## config.mk

```make
export PLATFORM = ihp-sg13g2
export DESIGN_NAME = imem_loader
export DESIGN_NICKNAME = d
export VERILOG_FILES = /design/src/rtl/imem_loader_pkg.sv /design/src/rtl/word_packer.sv /design/src/rtl/imem_loader.sv
export SDC_FILE = /design/constraint.sdc
export NUM_CORES = 1
export LEC_CHECK = 0
export BUFFER_PORTS_ARGS = -buffer_cell sg13g2_buf_2
export CAP_MARGIN = 10
export CELL_PAD_IN_SITES_DETAIL_PLACEMENT = 1
export CELL_PAD_IN_SITES_GLOBAL_PLACEMENT = 1
export CORE_AREA = 20 20 175 178
export DETAILED_ROUTE_END_ITERATION = 12
export DIE_AREA = 0 0 195 198
export PLACE_DENSITY_LB_ADDON = 0.3
export REMOVE_ABC_BUFFERS = 1
export SYNTH_ARGS = -nofsm -noshare
export SYNTH_HDL_FRONTEND = slang
export SYNTH_SLANG_ARGS = --single-unit
export TNS_END_PERCENT = 20
```

## constraint.sdc

```tcl
create_clock -name clk -period 3.8 [get_ports clk]
set_input_delay 0.38 -clock clk [delete_from_list [all_inputs] [get_ports clk]]
set_output_delay 0.38 -clock clk [all_outputs]
set_load 0.05 [all_outputs]
```

## src/rtl/imem_loader_pkg.sv

```systemverilog
// imem_loader shared types and constants.
// State encoding, header/word sizes and the text base address.
package imem_loader_pkg;

  typedef enum logic [2:0] {
    HDR_HI,
    HDR_LO,
    DATA,
    CSUM,
    DONE,
    ERR
  } state_t;

  localparam int HDR_BYTES      = 2;
  localparam int BYTES_PER_WORD = 4;

  localparam logic [31:0] TEXT_BASE = 32'h0000_3000;

  // Word index k lives at PC TEXT_BASE + 4k.
  function automatic logic [31:0] word_pc(input logic [31:0] idx);
    return TEXT_BASE + (idx << 2);
  endfunction

endpackage

```

## src/rtl/word_packer.sv

```systemverilog
// word_packer: gathers four accepted bytes MSB first into a 32-bit word.
// word_valid pulses for one cycle after the fourth byte is taken.
module word_packer
  import imem_loader_pkg::*;
(
  input  logic        clk,
  input  logic        reset,
  input  logic        take,
  input  logic [7:0]  data,
  output logic        last_lane,
  output logic        word_valid,
  output logic [31:0] word
);

  logic [1:0]  lane;
  logic [23:0] sh;

  assign last_lane = (lane == 2'(BYTES_PER_WORD - 1));

  always_ff @(posedge clk) begin
    if (reset) begin
      lane       <= 2'd0;
      sh         <= 24'd0;
      word       <= 32'd0;
      word_valid <= 1'b0;
    end else begin
      word_valid <= take && last_lane;
      if (take) begin
        lane <= lane + 2'd1;
        sh   <= {sh[15:0], data};
        if (last_lane)
          word <= {sh, data};
      end
    end
  end

endmodule

```

## src/rtl/imem_loader.sv

```systemverilog
// imem_loader: boot-time byte-stream writer for the instruction memory.
// Define IMEM_CSUM_EN to require a trailing XOR checksum byte.
module imem_loader
  import imem_loader_pkg::*;
#(
  parameter int ADDR_W      = 10,
  parameter int TIMEOUT_CYC = 65535
) (
  input  logic              clk,
  input  logic              reset,
  input  logic              in_valid,
  input  logic [7:0]        in_data,
  output logic              in_ready,
  output logic              im_we,
  output logic [ADDR_W-1:0] im_addr,
  output logic [31:0]       im_wdata,
  output logic              cpu_hold,
  output logic              done,
  output logic              error,
  output logic [ADDR_W:0]   word_cnt
);

  localparam logic [16:0] CAP = 17'(1) << ADDR_W;

  state_t      state;
  state_t      state_nx;
  logic [7:0]  hdr_hi;
  logic [15:0] n_words;
  logic [15:0] n_next;
  logic        accept;
  logic        take;
  logic        last_lane;
  logic        last_word;
  logic        tmo;

  assign in_ready  = (state == HDR_HI) || (state == HDR_LO) ||
                     (state == DATA)   || (state == CSUM);
  assign accept    = in_valid && in_ready;
  assign take      = accept && (state == DATA);
  assign n_next    = {hdr_hi, in_data};
  assign last_word = (17'(word_cnt) + 17'd1) == {1'b0, n_words};

  word_packer u_pack (
    .clk        (clk),
    .reset      (reset),
    .take       (take),
    .data       (in_data),
    .last_lane  (last_lane),
    .word_valid (im_we),
    .word       (im_wdata)
  );

`ifdef IMEM_CSUM_EN
  logic [7:0] csum;

  always_ff @(posedge clk) begin
    if (reset)
      csum <= 8'd0;
    else if (accept && state != CSUM)
      csum <= csum ^ in_data;
  end
`endif

  generate
    if (TIMEOUT_CYC > 0) begin : g_tmo
      logic [31:0] tcnt;
      logic        run;

      assign run = (state == HDR_LO) || (state == DATA) ||
                   (state == CSUM);
      assign tmo = (tcnt == 32'(TIMEOUT_CYC - 1));

      always_ff @(posedge clk) begin
        if (reset || accept || !run)
          tcnt <= 32'd0;
        else
          tcnt <= tcnt + 32'd1;
      end
    end else begin : g_no_tmo
      assign tmo = 1'b0;
    end
  endgenerate

  always_ff @(posedge clk) begin
    if (reset)
      state <= HDR_HI;
    else
      state <= state_nx;
  end

  always_comb begin
    state_nx = state;
    unique case (state)
      HDR_HI: begin
        if (accept)
          state_nx = HDR_LO;
      end
      HDR_LO: begin
        if (accept) begin
          if (n_next == 16'd0)
`ifdef IMEM_CSUM_EN
            state_nx = CSUM;
`else
            state_nx = DONE;
`endif
          else if ({1'b0, n_next} > CAP)
            state_nx = ERR;
          else
            state_nx = DATA;
        end else if (tmo) begin
          state_nx = ERR;
        end
      end
      DATA: begin
        if (take && last_lane && last_word)
`ifdef IMEM_CSUM_EN
          state_nx = CSUM;
`else
          state_nx = DONE;
`endif
        else if (!accept && tmo)
          state_nx = ERR;
      end
`ifdef IMEM_CSUM_EN
      CSUM: begin
        if (accept)
          state_nx = (in_data == csum) ? DONE : ERR;
        else if (tmo)
          state_nx = ERR;
      end
`endif
      DONE: state_nx = DONE;
      ERR:  state_nx = ERR;
      default: state_nx = ERR;
    endcase
  end

  // Status flags follow the state by one cycle so done trails the last write.
  always_ff @(posedge clk) begin
    if (reset) begin
      hdr_hi   <= 8'd0;
      n_words  <= 16'd0;
      word_cnt <= '0;
      im_addr  <= '0;
      done     <= 1'b0;
      error    <= 1'b0;
      cpu_hold <= 1'b1;
    end else begin
      if (accept && state == HDR_HI)
        hdr_hi <= in_data;
      if (accept && state == HDR_LO)
        n_words <= n_next;
      if (take && last_lane) begin
        im_addr  <= word_cnt[ADDR_W-1:0];
        word_cnt <= word_cnt + {{ADDR_W{1'b0}}, 1'b1};
      end
      done     <= (state == DONE);
      error    <= (state == ERR);
      cpu_hold <= (state != DONE);
    end
  end

endmodule
```

# == Word level (Yosys, flattened, before mapping) ==
# Cells that the tools add are included.
# totals
word_cells,58
regBits,142
out_inout_bits,58
# classes
muxes,8
eq_ne,12
add_sub_neg,4
n_lt_le_gt_ge,1
n_reduce_logical,20
# ops
op,n
$add 32x1->32 const B,1
$eq 32x16->1 const B,1
$mux 3,7
$eq 12x16->1,1
$gt 16x11->1 const B,1
$logic_not 16->1,1
$add 11x1->12 const B,1
$pmux 3 s4,1
$add 11x1->11 const B,1
$logic_and 1x1->1,7
$logic_or 1x1->1,7
$eq 3x2->1 const B,2
$eq 3x3->1 const B,2
$ne 3x3->1 const B,2
$eq 3x1->1 const B,1
$logic_not 3->1,1
$ne 3x1->1 const B,1
$reduce_and 3->1,1
$add 2x1->2 const B,1
$eq 2x2->1 const B,1
$logic_not 1->1,2
$ne 2x2->1 const B,1
$reduce_and 2->1,1

# == Depth between registers and ports, before layout ==
# Gate-level depths: netlist of the first run.
# depth
word_depth,10
mapped_depth,9

# == Hierarchy ==
# From an unflattened synthesis of the first run, not the netlist that was laid out.
# hier_totals
cells_unflattened,727
hier_area_um2,12753.3
# modules_own_cells
module,cells_per_inst,instances,seq_area_each_um2,area_per_inst_um2
imem_loader,469,1,4066.1,7752.9
word_packer,258,1,2890.3,5000.5

# == Least setup slack after synthesis of the first run ==
# No wires, ideal clock.
# synth_path
path_kind,register -> register
start,reg g_tmo.tcnt[3]
end,reg g_tmo.tcnt[31]
arrival_ns,1.385
stages_incl_launch_ff,7
setup_ns,0.122
required_time_ns,3.678
synth_period_minus_slack_ns,1.507
setup_slack_ns,2.293
path_buffers,0
cell_sequence,dfrbpq_1 > nand4_1 > or4_1 > nor4_2 > nand4_1 > nor3_2 > mux2_1
# synth_via
elab_chain_cells,1
# synth_rtl
item,line,rtl
start: declaration,imem_loader.sv:66,logic [31:0] tcnt;
start signal: assignment,imem_loader.sv:77,tcnt <= tcnt + 32'd1;
$add 32x1->32,imem_loader.sv:77,
# No other way between the ends.
# A chain may end at the register's enable or synchronous reset.

# == Final worst setup path of the first run ==
# layout_path
start,reg g_tmo.tcnt[2]
end,reg g_tmo.tcnt[31]
# Same word-level chain as after synthesis.

==> results_dict.tcl, run 1 <==
set metrics [dict create \
    fillerInstances 1584 \
    period_minus_slack_ns 1.87 \
    placedCellCount 918 \
    startpoint_type "flip-flop" \
    peakVddDrop_mv 3.52 \
    min_path_type "primary input to flip-flop" \
    avgRoutedWirePerCell_um 25.4 \
    final-instance-count-excl-fill 981 \
    reg2reg_slack_ns 1.93 \
    share_clk_of_total_power_pct 45.0 \
    area_occupied_by_multi_input_gates_um2 4630 \
    hold_viol_final 0 \
    tritoncts.num_buffers 49 \
    syn_to_final_growth_pct 26.8 \
    routabilityCongestion 0.523 \
    seq_area_frac_synth_pct 58.1 \
    clkLatencyLatePin_ns 0.37 \
    r2r-end "g_tmo.tcnt[31]" \
    post_drt_via_cell_ratio 5.60 \
    route.vias.total 5493 \
    required_ns 4.05 \
    die-width_um 195 \
    finalSetupViolCount 0 \
    hold_path_depth 3 \
    post_route_cells_drive_above_1_share_pct 12.1 \
    hold_end "u_pack.sh[0]" \
    die_area_um2 38600 \
    setup_repair_after_global_routing_missed_its_margin "false" \
    max_slew.worst_pin.slew_ns 0.553 \
    power.static_leakage_nw 521 \
    final-max-slew-violation-count 0 \
    via_count_of_the_first_global_routing_pass 5729 \
    top_level_ports 69 \
    crit_type "flip-flop to flip-flop" \
    placed_area_um2 13600 \
    num_rows 41 \
    power.sequential.fraction_pct 51.7 \
    grt_start_max_net_pins 17 \
    cp_max_fo 5 \
    cts_setup_buffers 0 \
    cp_data_arrival_time_ns 2.12 \
    synth_seq_cells 142 \
    post-layout-total-power_mw 4.01 \
    sequential_cell_area_um2 6960 \
    synth_compound_gate_area_share_pct 7.85 \
    setup_slack_ns 1.93 \
    max_frequency_mhz 534 \
    cts_repair_resizes 0 \
    preCtsSetupSlack_ns 1.95 \
    p_per_area_nw_per_um2 264 \
    antenna_found_initial 0 \
    drtAntennaViolNets 0 \
    p_sw_share_pct 16.3 \
    netlist_area_um2 12000 \
    cts_tree "built" \
    grt_overflow_total 0 \
    routed_wl_um 24900 \
    finish.net_count 980 \
    die_h_um 198 \
    tapcell_cnt 0 \
    synthesis.area_per_instance_um2 16.9 \
    yosys_warnings 1 \
    hold_path.startpoint "in_data[0]" \
    root_cell_of_the_clock_tree "sg13g2_buf_8" \
    post_synthesis_mux_area_share_pct 0.909 \
    clock-skew-final_ns 0.00812 \
    dp_hpwl_um 18100 \
    clk_transition_reported_paths_ns 0.03 \
    timing.final.crit_share_pct 49.3 \
    synth_comb_area_leader "simple AND/OR/NAND/NOR gates" \
    synth_simple_gate_area_share_pct 23.9 \
    timing.max_cap.violations 0 \
    detail_route.drc_violations 0 \
    internal-power_mw 3.36 \
    highest_count_cells_in_the_layout_ignoring_fill_and_taps "sg13g2_nand2_1 (205), sg13g2_dfrbpq_1 (142), sg13g2_tiehi (142)" \
    critical_path.endpoint_type "flip-flop" \
    cts_sinks 142 \
    final_design_instance_area_without_fill_um2 15200 \
    initial_utilization_pct 50.0 \
    synthXorXnorAreaFrac_pct 5.94 \
    track_usage_pct 8.81 \
    clock_tree.htree_level_count 5 \
    io_buffers 68 \
    detail_route.iter0.violations 337 \
    grt_first_pass_wirelength_um 39500 \
    antennaDiodeCount 0 \
    outcome "finished with violations" \
    yosysUniqueCellTypes 28 \
    reg2reg_depth 6 \
    p_comb_share_pct 3.3 \
    violated_checks "max-fanout violations" \
    regToRegStartpoint "g_tmo.tcnt[2]" \
    worst_slew_margin_rel_pct 77.9 \
    postSynthCellCount 710 \
    number_of_hold_buffers_added_after_cts 0 \
    final_common_cell "sg13g2_nand2_1" \
    max-clock-path-buffers 3 \
    totalNegativeSetupSlack_ns 0 \
    firstDrtPassIters 4 \
    coreArea_um2 24000 \
    switchingPower_mw 0.655 \
    fanout_violations 1 \
]
worst max-delay path by stage:
stage	slack, ns	depth (start not counted)	to	from
6_report	1.93	6	g_tmo.tcnt[31]	g_tmo.tcnt[2]
5_1_grt	1.80	6	g_tmo.tcnt[31]	g_tmo.tcnt[2]
4_1_cts	1.93	6	g_tmo.tcnt[31]	g_tmo.tcnt[2]
3_5_place_dp	1.95	6	g_tmo.tcnt[31]	g_tmo.tcnt[2]
3_3_place_gp	2.02	9	word_cnt[4]	in_valid
2_1_floorplan	1.45	6	word_cnt[8]	in_valid
power groups by stage:
stage | registers (mW) | clock network (mW) | logic, mW
5_1_grt | 2.08 | 1.90 | 0.150
3_3_place_gp | 2.09 | 0 | 0.121
4_1_cts | 2.07 | 1.82 | 0.130
6_report | 2.07 | 1.80 | 0.133
2_1_floorplan | 2.09 | 0 | 0.0758
3_5_place_dp | 2.09 | 0 | 0.126
routing by layer:
layer	wire, µm	part of all wire [%]	track usage, %	vias up
Metal1	-	-	-	2852
Metal2	14900	60	25.8	2520
Metal3	8960	36	11.2	121
Metal4	1080	4.3	0.163	0
Metal5	0	0	0	-
through the flow:
step                      hold slack [ns]  util, %
after floorplan                     0.266        -
after detailed placement            0.290     56.8
final                               0.232     63.4
after global placement              0.285     56.8
after global routing                0.219     63.4
after CTS                           0.205     63.4
final cells by class:
type	count	area share (%)
multi-input cells	512	30.5
inverters	8	0.287
clock inverters	14	0.502
repair buffers	114	6.26
tie cells	142	6.79
clock buffers	49	9.90
flip-flops and latches	142	45.8
synthesized netlist by cell type:
cell             instances  area [µm²]
sg13g2_nor2b_1           5        45.4
sg13g2_nand3_1          12         109
sg13g2_and3_1            3        38.1
sg13g2_nor2_1           59         428
sg13g2_o21ai_1           8        72.6
sg13g2_nand3b_1          2        25.4
sg13g2_a21oi_1          93         844
sg13g2_nor3_1            5        45.4
sg13g2_nor4_1           11         120
sg13g2_nor4_2            1        21.8
sg13g2_xor2_1           30         435
sg13g2_tiehi             1        7.26
sg13g2_mux2_1            6         109
sg13g2_a22oi_1           1        10.8
sg13g2_buf_1            45         327
sg13g2_or4_1             6        87.1
sg13g2_and4_1            2        29.0
sg13g2_nand2b_1         11        99.8
sg13g2_or2_1             3        27.2
sg13g2_and2_1           10        90.7
sg13g2_inv_1             8        43.5
sg13g2_dfrbpq_1        142        6960
sg13g2_buf_2             2        18.1
sg13g2_a21o_1            1        12.7
sg13g2_xnor2_1          19         276
sg13g2_nand2_1         205        1490
sg13g2_nor3_2            1        16.3
sg13g2_nand4_1          18         196
cells by family after synthesis:
group	count (synthesis)
simple gates	354
mux	6
buf+inv	55
flops	142
compound gates	103
xor+xnor	49
other cells	1
critical path: stages, from the launching register on:
cell             delay, ns
sg13g2_dfrbpq_1       0.22
sg13g2_nand4_1        0.28
sg13g2_or4_1          0.33
sg13g2_nor4_2         0.25
sg13g2_nand4_1        0.34
sg13g2_nor3_2         0.14
sg13g2_mux2_1         0.19
registers in the layout, indices dropped and copies added, names as in the netlist:
signal	cells
im_addr	10
error	1
done	1
u_pack.word	32
cpu_hold	1
word_cnt	11
u_pack.word_valid	1
n_words	16
u_pack.sh	24
g_tmo.tcnt	32
hdr_hi	8
u_pack.lane	2
state	3
No activity file was read; power rests on OpenSTA's default activity.
==> run 2: changes to the inputs <==
--- a/config.mk
+++ b/config.mk
@@ -5,13 +5,14 @@
 export SDC_FILE = /design/constraint.sdc
 export NUM_CORES = 1
 export LEC_CHECK = 0
+export ABC_AREA = 1
 export BUFFER_PORTS_ARGS = -buffer_cell sg13g2_buf_2
 export CAP_MARGIN = 10
 export CELL_PAD_IN_SITES_DETAIL_PLACEMENT = 1
 export CELL_PAD_IN_SITES_GLOBAL_PLACEMENT = 1
-export CORE_AREA = 20 20 175 178
+export CORE_AREA = 20 20 178 181
 export DETAILED_ROUTE_END_ITERATION = 12
-export DIE_AREA = 0 0 195 198
+export DIE_AREA = 0 0 198 201
 export PLACE_DENSITY_LB_ADDON = 0.3
 export REMOVE_ABC_BUFFERS = 1
 export SYNTH_ARGS = -nofsm -noshare
==> constraint.sdc (replaced) <==
create_clock -name clk -period 1.8 [get_ports clk]
set_input_delay 0.18 -clock clk [delete_from_list [all_inputs] [get_ports clk]]
set_output_delay 0.18 -clock clk [all_outputs]
set_load 0.05 [all_outputs]
==> run 2 against run 1 <==
Net effect:
- the run ends with max-fanout violations, negative setup slack unresolved
- worst hold slack worse by 0.20 ns
- register-to-register slack worse by 1.9 ns
- clock skew down 0.0023 ns
- largest power group unchanged
- area after synthesis down 3.9%
==> results_dict.tcl, run 2 <==
set metrics [dict create \
    synth_ff_type "sg13g2_dfrbpq_1" \
    outcome "finished with violations" \
    tritoncts.num_buffers 49 \
    setup_slack_ns -0.00718 \
    final-max-slew-violation-count 0 \
    internal-power_mw 7.14 \
    highest_count_cells_in_the_layout_ignoring_fill_and_taps "sg13g2_tiehi (142), sg13g2_dfrbpq_1 (139), sg13g2_inv_1 (117)" \
    clkLatencyLatePin_ns 0.37 \
    synth.top_cells.by_count "sg13g2_dfrbpq_1 (142), sg13g2_o21ai_1 (106), sg13g2_inv_1 (105)" \
    netlist_area_um2 11500 \
    yosys_warnings 1 \
    timing.critical_path.cells "nor2b_2, nand2_2, nor2_2, nand3_1, nor3_2, nand4_1, nor2_2, nand3_1, buf_1, nor3_2, nand2_1, nand2_1, nand2_1, nor2_1" \
    grt_overflow_total 0 \
    synth_top_cell_area_share_pct 60.4 \
    die_h_um 201 \
    tapcell_cnt 0 \
    cts_sinks 142 \
    num_rows 41 \
    max_slew.worst_pin.slew_ns 0.276 \
    route.vias.total 5392 \
    top_cell_type_by_total_area_after_synthesis "sg13g2_dfrbpq_1" \
    p_comb_share_pct 3.6 \
    timing.max_cap.violations 0 \
    antenna_found_initial 0 \
    worst_slew_margin_rel_pct 89.0 \
    p_per_area_nw_per_um2 568 \
    die_area_um2 39800 \
    synth_seq_cells 142 \
    finish.net_count 1007 \
    max_frequency_mhz 553 \
    postSynthCellCount 697 \
    finish.utilization_pct 61.7 \
    post_route_cells_drive_above_1_share_pct 14.8 \
    cp_max_fo 4 \
    avgRoutedWirePerCell_um 23.8 \
    switchingPower_mw 1.41 \
    required_ns 2.04 \
    crit_type "flip-flop to flip-flop" \
    peakVddDrop_mv 31.7 \
    share_clk_of_total_power_pct 44.6 \
    detail_route.drc_violations 0 \
    post_drt_via_cell_ratio 5.35 \
    via_count_of_the_first_global_routing_pass 5561 \
    violated_checks "max-fanout violations, negative setup slack" \
    synth_most_common_cell "sg13g2_dfrbpq_1" \
    clock-skew-final_ns 0.00578 \
    die-width_um 198 \
    period_minus_slack_ns 1.81 \
    cts_tree "built" \
    max-clock-path-buffers 3 \
    io_buffers 68 \
    initial_utilization_pct 47.2 \
    top_level_ports 69 \
    startpoint_type "flip-flop" \
    synthesis.area_per_instance_um2 16.5 \
    finalSetupViolCount 1 \
    root_cell_of_the_clock_tree "sg13g2_buf_8" \
    p_sw_share_pct 16.5 \
    clock_tree.htree_level_count 5 \
    power.sequential.fraction_pct 51.8 \
    biggestRegsByFlops "g_tmo.tcnt (32), u_pack.word (32), u_pack.sh (24)" \
    routabilityCongestion 0.501 \
    power.static_leakage_nw 557 \
    routed_wl_um 24000 \
    final_common_cell "sg13g2_tiehi" \
    firstDrtPassIters 4 \
    grt_first_pass_wirelength_um 37100 \
    slowest_delay_ns 0.19 \
    preCtsSetupSlack_ns 0.0293 \
    critPathSlowestCell "sg13g2_dfrbpq_1" \
    detail_route.iter0.violations 219 \
    drtAntennaViolNets 0 \
    seq_area_frac_synth_pct 60.4 \
    clk_transition_reported_paths_ns 0.03 \
    timing.final.crit_share_pct 100 \
    yosys-top-cells-area "sg13g2_dfrbpq_1 (60%), sg13g2_o21ai_1 (8.4%), sg13g2_nand2_1 (5.7%), sg13g2_inv_1 (5.0%), sg13g2_a21oi_1 (4.5%)" \
    dp_hpwl_um 17800 \
    most_frequent_cell_on_the_critical_path "sg13g2_nand2_1" \
    cp_data_arrival_time_ns 2.05 \
    grt_start_max_net_pins 17 \
    track_usage_pct 8.10 \
    hold_viol_final 0 \
    min_path_type "primary input to flip-flop" \
    setup_repair_after_global_routing_missed_its_margin "true" \
    coreArea_um2 24400 \
    yosysUniqueCellTypes 24 \
    fanout_violations 1 \
    antennaDiodeCount 0 \
    syn_to_final_growth_pct 30.9 \
    critical_path.endpoint_type "flip-flop" \
]
-- run 2: cell types whose count changed in the layout (fill, tap and decap cells not counted), moves of 13 or more --
cell,before,now
sg13g2_a21oi_1,93,57
sg13g2_nand4_1,18,5
sg13g2_o21ai_1,8,106
sg13g2_nand2_1,205,87
sg13g2_nor2_1,59,46
sg13g2_nor3_1,5,28
sg13g2_buf_1,46,65
sg13g2_xor2_1,30,1
sg13g2_inv_1,22,117
-- run 2: worst max-delay path: cells and delay by family, from the launching register on --
family / cells / cell delay [ns]
DFF: 1 / 0.19
and+or+nand+nor: 13 / 1.36
buffers and inverters: 1 / 0.12
-- run 2: stage by stage --
stage	std cells	hold slack (ns)	total power, mW	TNS, ns	instance area, µm²
2_1_floorplan	807	0.233	4.65	-54.54	12300
3_3_place_gp	929	0.277	4.74	0	13300
6_report	1008	0.0333	8.55	-0.00718	15100
3_5_place_dp	929	0.283	4.76	0	13300
4_1_cts	993	0.00528	8.57	0	14900
5_1_grt	1008	0.00937	8.78	-0.662	15100
-- run 2: kinds of logic (layout without fill, tap and decap cells) --
kind of cell / count (synthesis) / count (layout) / synth area share [%]
simple gates: 236 / 236 / 17.3
compound gates: 163 / 163 / 12.8
xor+xnor: 19 / 19 / 2.40
buf+inv: 136 / 306 / 6.94
other cells: 1 / 142 / 0.0631
flops: 142 / 142 / 60.4
-- run 2: metal layers --
layer | track usage, % | wire length, µm | up-vias
Metal5 | 0 | 5 | -
Metal3 | 10.8 | 8920 | 86
Metal2 | 23.1 | 14500 | 2450
Metal4 | 0 | 588 | 2
Metal1 | - | - | 2854
-- run 2: area by class of cell --
cell class,instances,area [µm²]
fill,1638,9340
multi-input combinational,418,3770
inverter,105,575
clock buffer,49,1500
sequential,142,6960
clock inverter,14,76.2
tie,142,1030
timing repair buffer,138,1140
-- run 2: worst paths after layout --
check	from	endpoint	slack [ns]	cells past startpoint
min reg2reg	n_words[15]	n_words[15]	0.29	2
max	g_tmo.tcnt[2]	g_tmo.tcnt[31]	-0.007	14
min	in_data[0]	u_pack.word[0]	0.03	3
max reg2reg	g_tmo.tcnt[2]	g_tmo.tcnt[31]	-0.007	14
-- run 2: what timing repair did --
item,CTS,global route
gates resized for setup,1,11
pin swaps,0,11
setup endpoints to repair,1,16
setup buffers,0,15
hold buffers,1,0
endpoints found under the hold margin,1,0
-- run 2: power by group through the flow --
| stage | combinational, mW | clock [mW] | sequential [mW] |
|---|---|---|---|
| 6_report | 0.307 | 3.81 | 4.43 |
| 5_1_grt | 0.349 | 3.99 | 4.44 |
| 4_1_cts | 0.299 | 3.84 | 4.43 |
| 3_5_place_dp | 0.294 | 0 | 4.46 |
| 3_3_place_gp | 0.278 | 0 | 4.46 |
| 2_1_floorplan | 0.188 | 0 | 4.46 |
==> run 3: changes to the inputs <==
--- a/config.mk
+++ b/config.mk
@@ -11,9 +11,11 @@
 export CELL_PAD_IN_SITES_DETAIL_PLACEMENT = 1
 export CELL_PAD_IN_SITES_GLOBAL_PLACEMENT = 1
 export CORE_AREA = 20 20 178 181
+export CTS_CLUSTER_SIZE = 8
 export DETAILED_ROUTE_END_ITERATION = 12
 export DIE_AREA = 0 0 198 201
 export PLACE_DENSITY_LB_ADDON = 0.3
+export RECOVER_POWER = 100
 export REMOVE_ABC_BUFFERS = 1
 export SYNTH_ARGS = -nofsm -noshare
 export SYNTH_HDL_FRONTEND = slang
==> run 3 against run 2 <==
Net effect:
- the run still ends with max-fanout violations, negative setup slack unresolved
- highest routed layer is now Metal4
- critical path depth is the same
- sequential power hardly changed
- clock skew is essentially flat
- first-iteration DRC count fell by 4.6%
- non-clock buffer count is the same
- clock power about the same
- final cell count did not move
- largest power group unchanged
==> results_dict.tcl, run 3 (same netlist as run 2, synthesis figures left out) <==
set metrics [dict create \
    outcome "finished with violations" \
    violated_checks "max-fanout violations, negative setup slack" \
    p_per_area_nw_per_um2 571 \
    syn_to_final_growth_pct 29.9 \
    biggestRegsByFlops "g_tmo.tcnt (32), u_pack.word (32), u_pack.sh (24)" \
    placed_area_um2 13300 \
    min_path_type "primary input to flip-flop" \
    antennaDiodeCount 0 \
    post_route_cells_drive_above_1_share_pct 8.93 \
    final-max-slew-violation-count 0 \
    drtAntennaViolNets 0 \
    final-instance-count-excl-fill 1008 \
    max_frequency_mhz 553 \
    period_minus_slack_ns 1.81 \
    num_rows 41 \
    groute.layer.metal2.usage_pct 23.1 \
    timing.final.crit_share_pct 100 \
    critPathSlowestCell "sg13g2_dfrbpq_1" \
    power.static_leakage_nw 555 \
    cts_sinks 142 \
    peakVddDrop_mv 31.6 \
    root_cell_of_the_clock_tree "sg13g2_buf_8" \
    fillerInstances 1663 \
    antenna_found_initial 0 \
    post-layout-total-power_mw 8.55 \
    slowest_delay_ns 0.19 \
    required_ns 2.04 \
    max-clock-path-buffers 3 \
    firstDrtPassIters 4 \
    clock_tree.htree_level_count 5 \
    highest_count_cells_in_the_layout_ignoring_fill_and_taps "sg13g2_tiehi (142), sg13g2_dfrbpq_1 (139), sg13g2_buf_1 (124)" \
    grt_first_pass_wirelength_um 37100 \
    timing.max_cap.violations 0 \
    cp_max_fo 4 \
    dp_hpwl_um 17800 \
    hold_path.startpoint "in_data[0]" \
    critical_path.endpoint_type "flip-flop" \
    cts_tree "built" \
    die_area_um2 39800 \
    startpoint_type "flip-flop" \
    clk_transition_reported_paths_ns 0.03 \
    grt_start_max_net_pins 17 \
    cp_num_buf_inv 1 \
    crit_type "flip-flop to flip-flop" \
    route.vias.total 5356 \
    initial_utilization_pct 47.2 \
    track_usage_pct 8.10 \
    detail_route.drc_violations 0 \
    detail_route.iter0.violations 209 \
    die-width_um 198 \
    setup_slack_ns -0.00844 \
    placedCellCount 929 \
    avgRoutedWirePerCell_um 23.7 \
    post_drt_via_cell_ratio 5.31 \
    timing.critical_path.cells "nor2b_2, nand2_2, nor2_2, nand3_1, nor3_2, nand4_1, nor2_2, nand3_1, buf_1, nor3_2, nand2_1, nand2_1, nand2_1, nor2_1" \
    grt_busiest_layer "Metal2" \
    routed_wl_um 23900 \
    final_design_instance_area_without_fill_um2 15000 \
    grt_use_metal3_pct 10.8 \
    grt.metal4_usage_pct 0 \
    max_slew.worst_pin.slew_ns 0.277 \
    top_level_ports 69 \
    fanout_violations 1 \
    finalSetupViolCount 1 \
    hold_viol_final 0 \
    finish.net_count 1007 \
    coreArea_um2 24400 \
    clock-skew-final_ns 0.00566 \
    holdWs_ns 0.0335 \
    clkLatencyLatePin_ns 0.37 \
    final_common_cell "sg13g2_tiehi" \
    regToRegStartpoint "g_tmo.tcnt[2]" \
    grt_overflow_total 0 \
    setup_repair_after_global_routing_missed_its_margin "true" \
    most_frequent_cell_on_the_critical_path "sg13g2_nand2_1" \
    tapcell_cnt 0 \
    cp_data_arrival_time_ns 2.05 \
    critical-path-top-delay-family "simple AND/OR/NAND/NOR gates" \
    routabilityCongestion 0.501 \
    io_buffers 68 \
    tritoncts.num_buffers 49 \
    timing.critical_path.from "g_tmo.tcnt[2]" \
    worst_slew_margin_rel_pct 88.9 \
    die_h_um 201 \
    via_count_of_the_first_global_routing_pass 5561 \
]
==> run 3: cell count changes in the layout (fill, tap and decap cells not counted) <==
| cell | before | now |
|---|---|---|
| sg13g2_buf_1 | 65 | 124 |
| sg13g2_buf_2 | 72 | 13 |
==> run 3: what timing repair did <==
item,in CTS,in global routing
resized for setup,1,11
endpoints found under the setup margin,1,16
pin swaps,0,11
setup buffers,0,15
hold endpoints to repair,1,0
hold buffers,1,0
==> run 3: worst min-delay path: stages <==
cell            delay, ns
sg13g2_buf_2         0.09
sg13g2_nand2_1       0.05
sg13g2_o21ai_1       0.04
==> run 3: worst paths after layout <==
kind,endpoint,slack [ns],depth (start not counted)
setup / recovery,g_tmo.tcnt[31],-0.008,14
hold / removal,u_pack.word[0],0.03,3
setup reg to reg,g_tmo.tcnt[31],-0.008,14
hold reg to reg,u_pack.word[22],0.29,2
==> run 3: power by group <==
part | total [mW] | internal [mW] | switching (mW)
sequential | 4.43 | 4.40 | 0.0348
clock | 3.81 | 2.66 | 1.15
combinational | 0.305 | 0.0856 | 0.220
==> run 3: cell type report <==
class                      count  area, µm²  area share [%]
tie                          142       1030            6.89
multi-input combinational    418       3770            25.2
clock buffer                  49       1500            10.1
timing repair buffer         138       1030            6.92
inverter                     105        575            3.85
sequential                   142       6960            46.6
clock inverter                14       76.2           0.510
==> run 3: layer usage <==
metal | part of all wire, % | wire length [µm]
Metal2 | 61 | 14500
Metal4 | 2.3 | 544
Metal5 | 0 | 0
Metal3 | 37 | 8860
==> run 3: stage by stage <==
stage	utilization, %	setup slack (ns)	setup TNS (ns)
6_report	61.3	-0.00844	-0.00844
2_1_floorplan	-	-1.11	-54.54
4_1_cts	61.1	0.00921	0
3_3_place_gp	54.6	0.168	0
5_1_grt	61.3	-0.154	-0.661
3_5_place_dp	54.6	0.0293	0
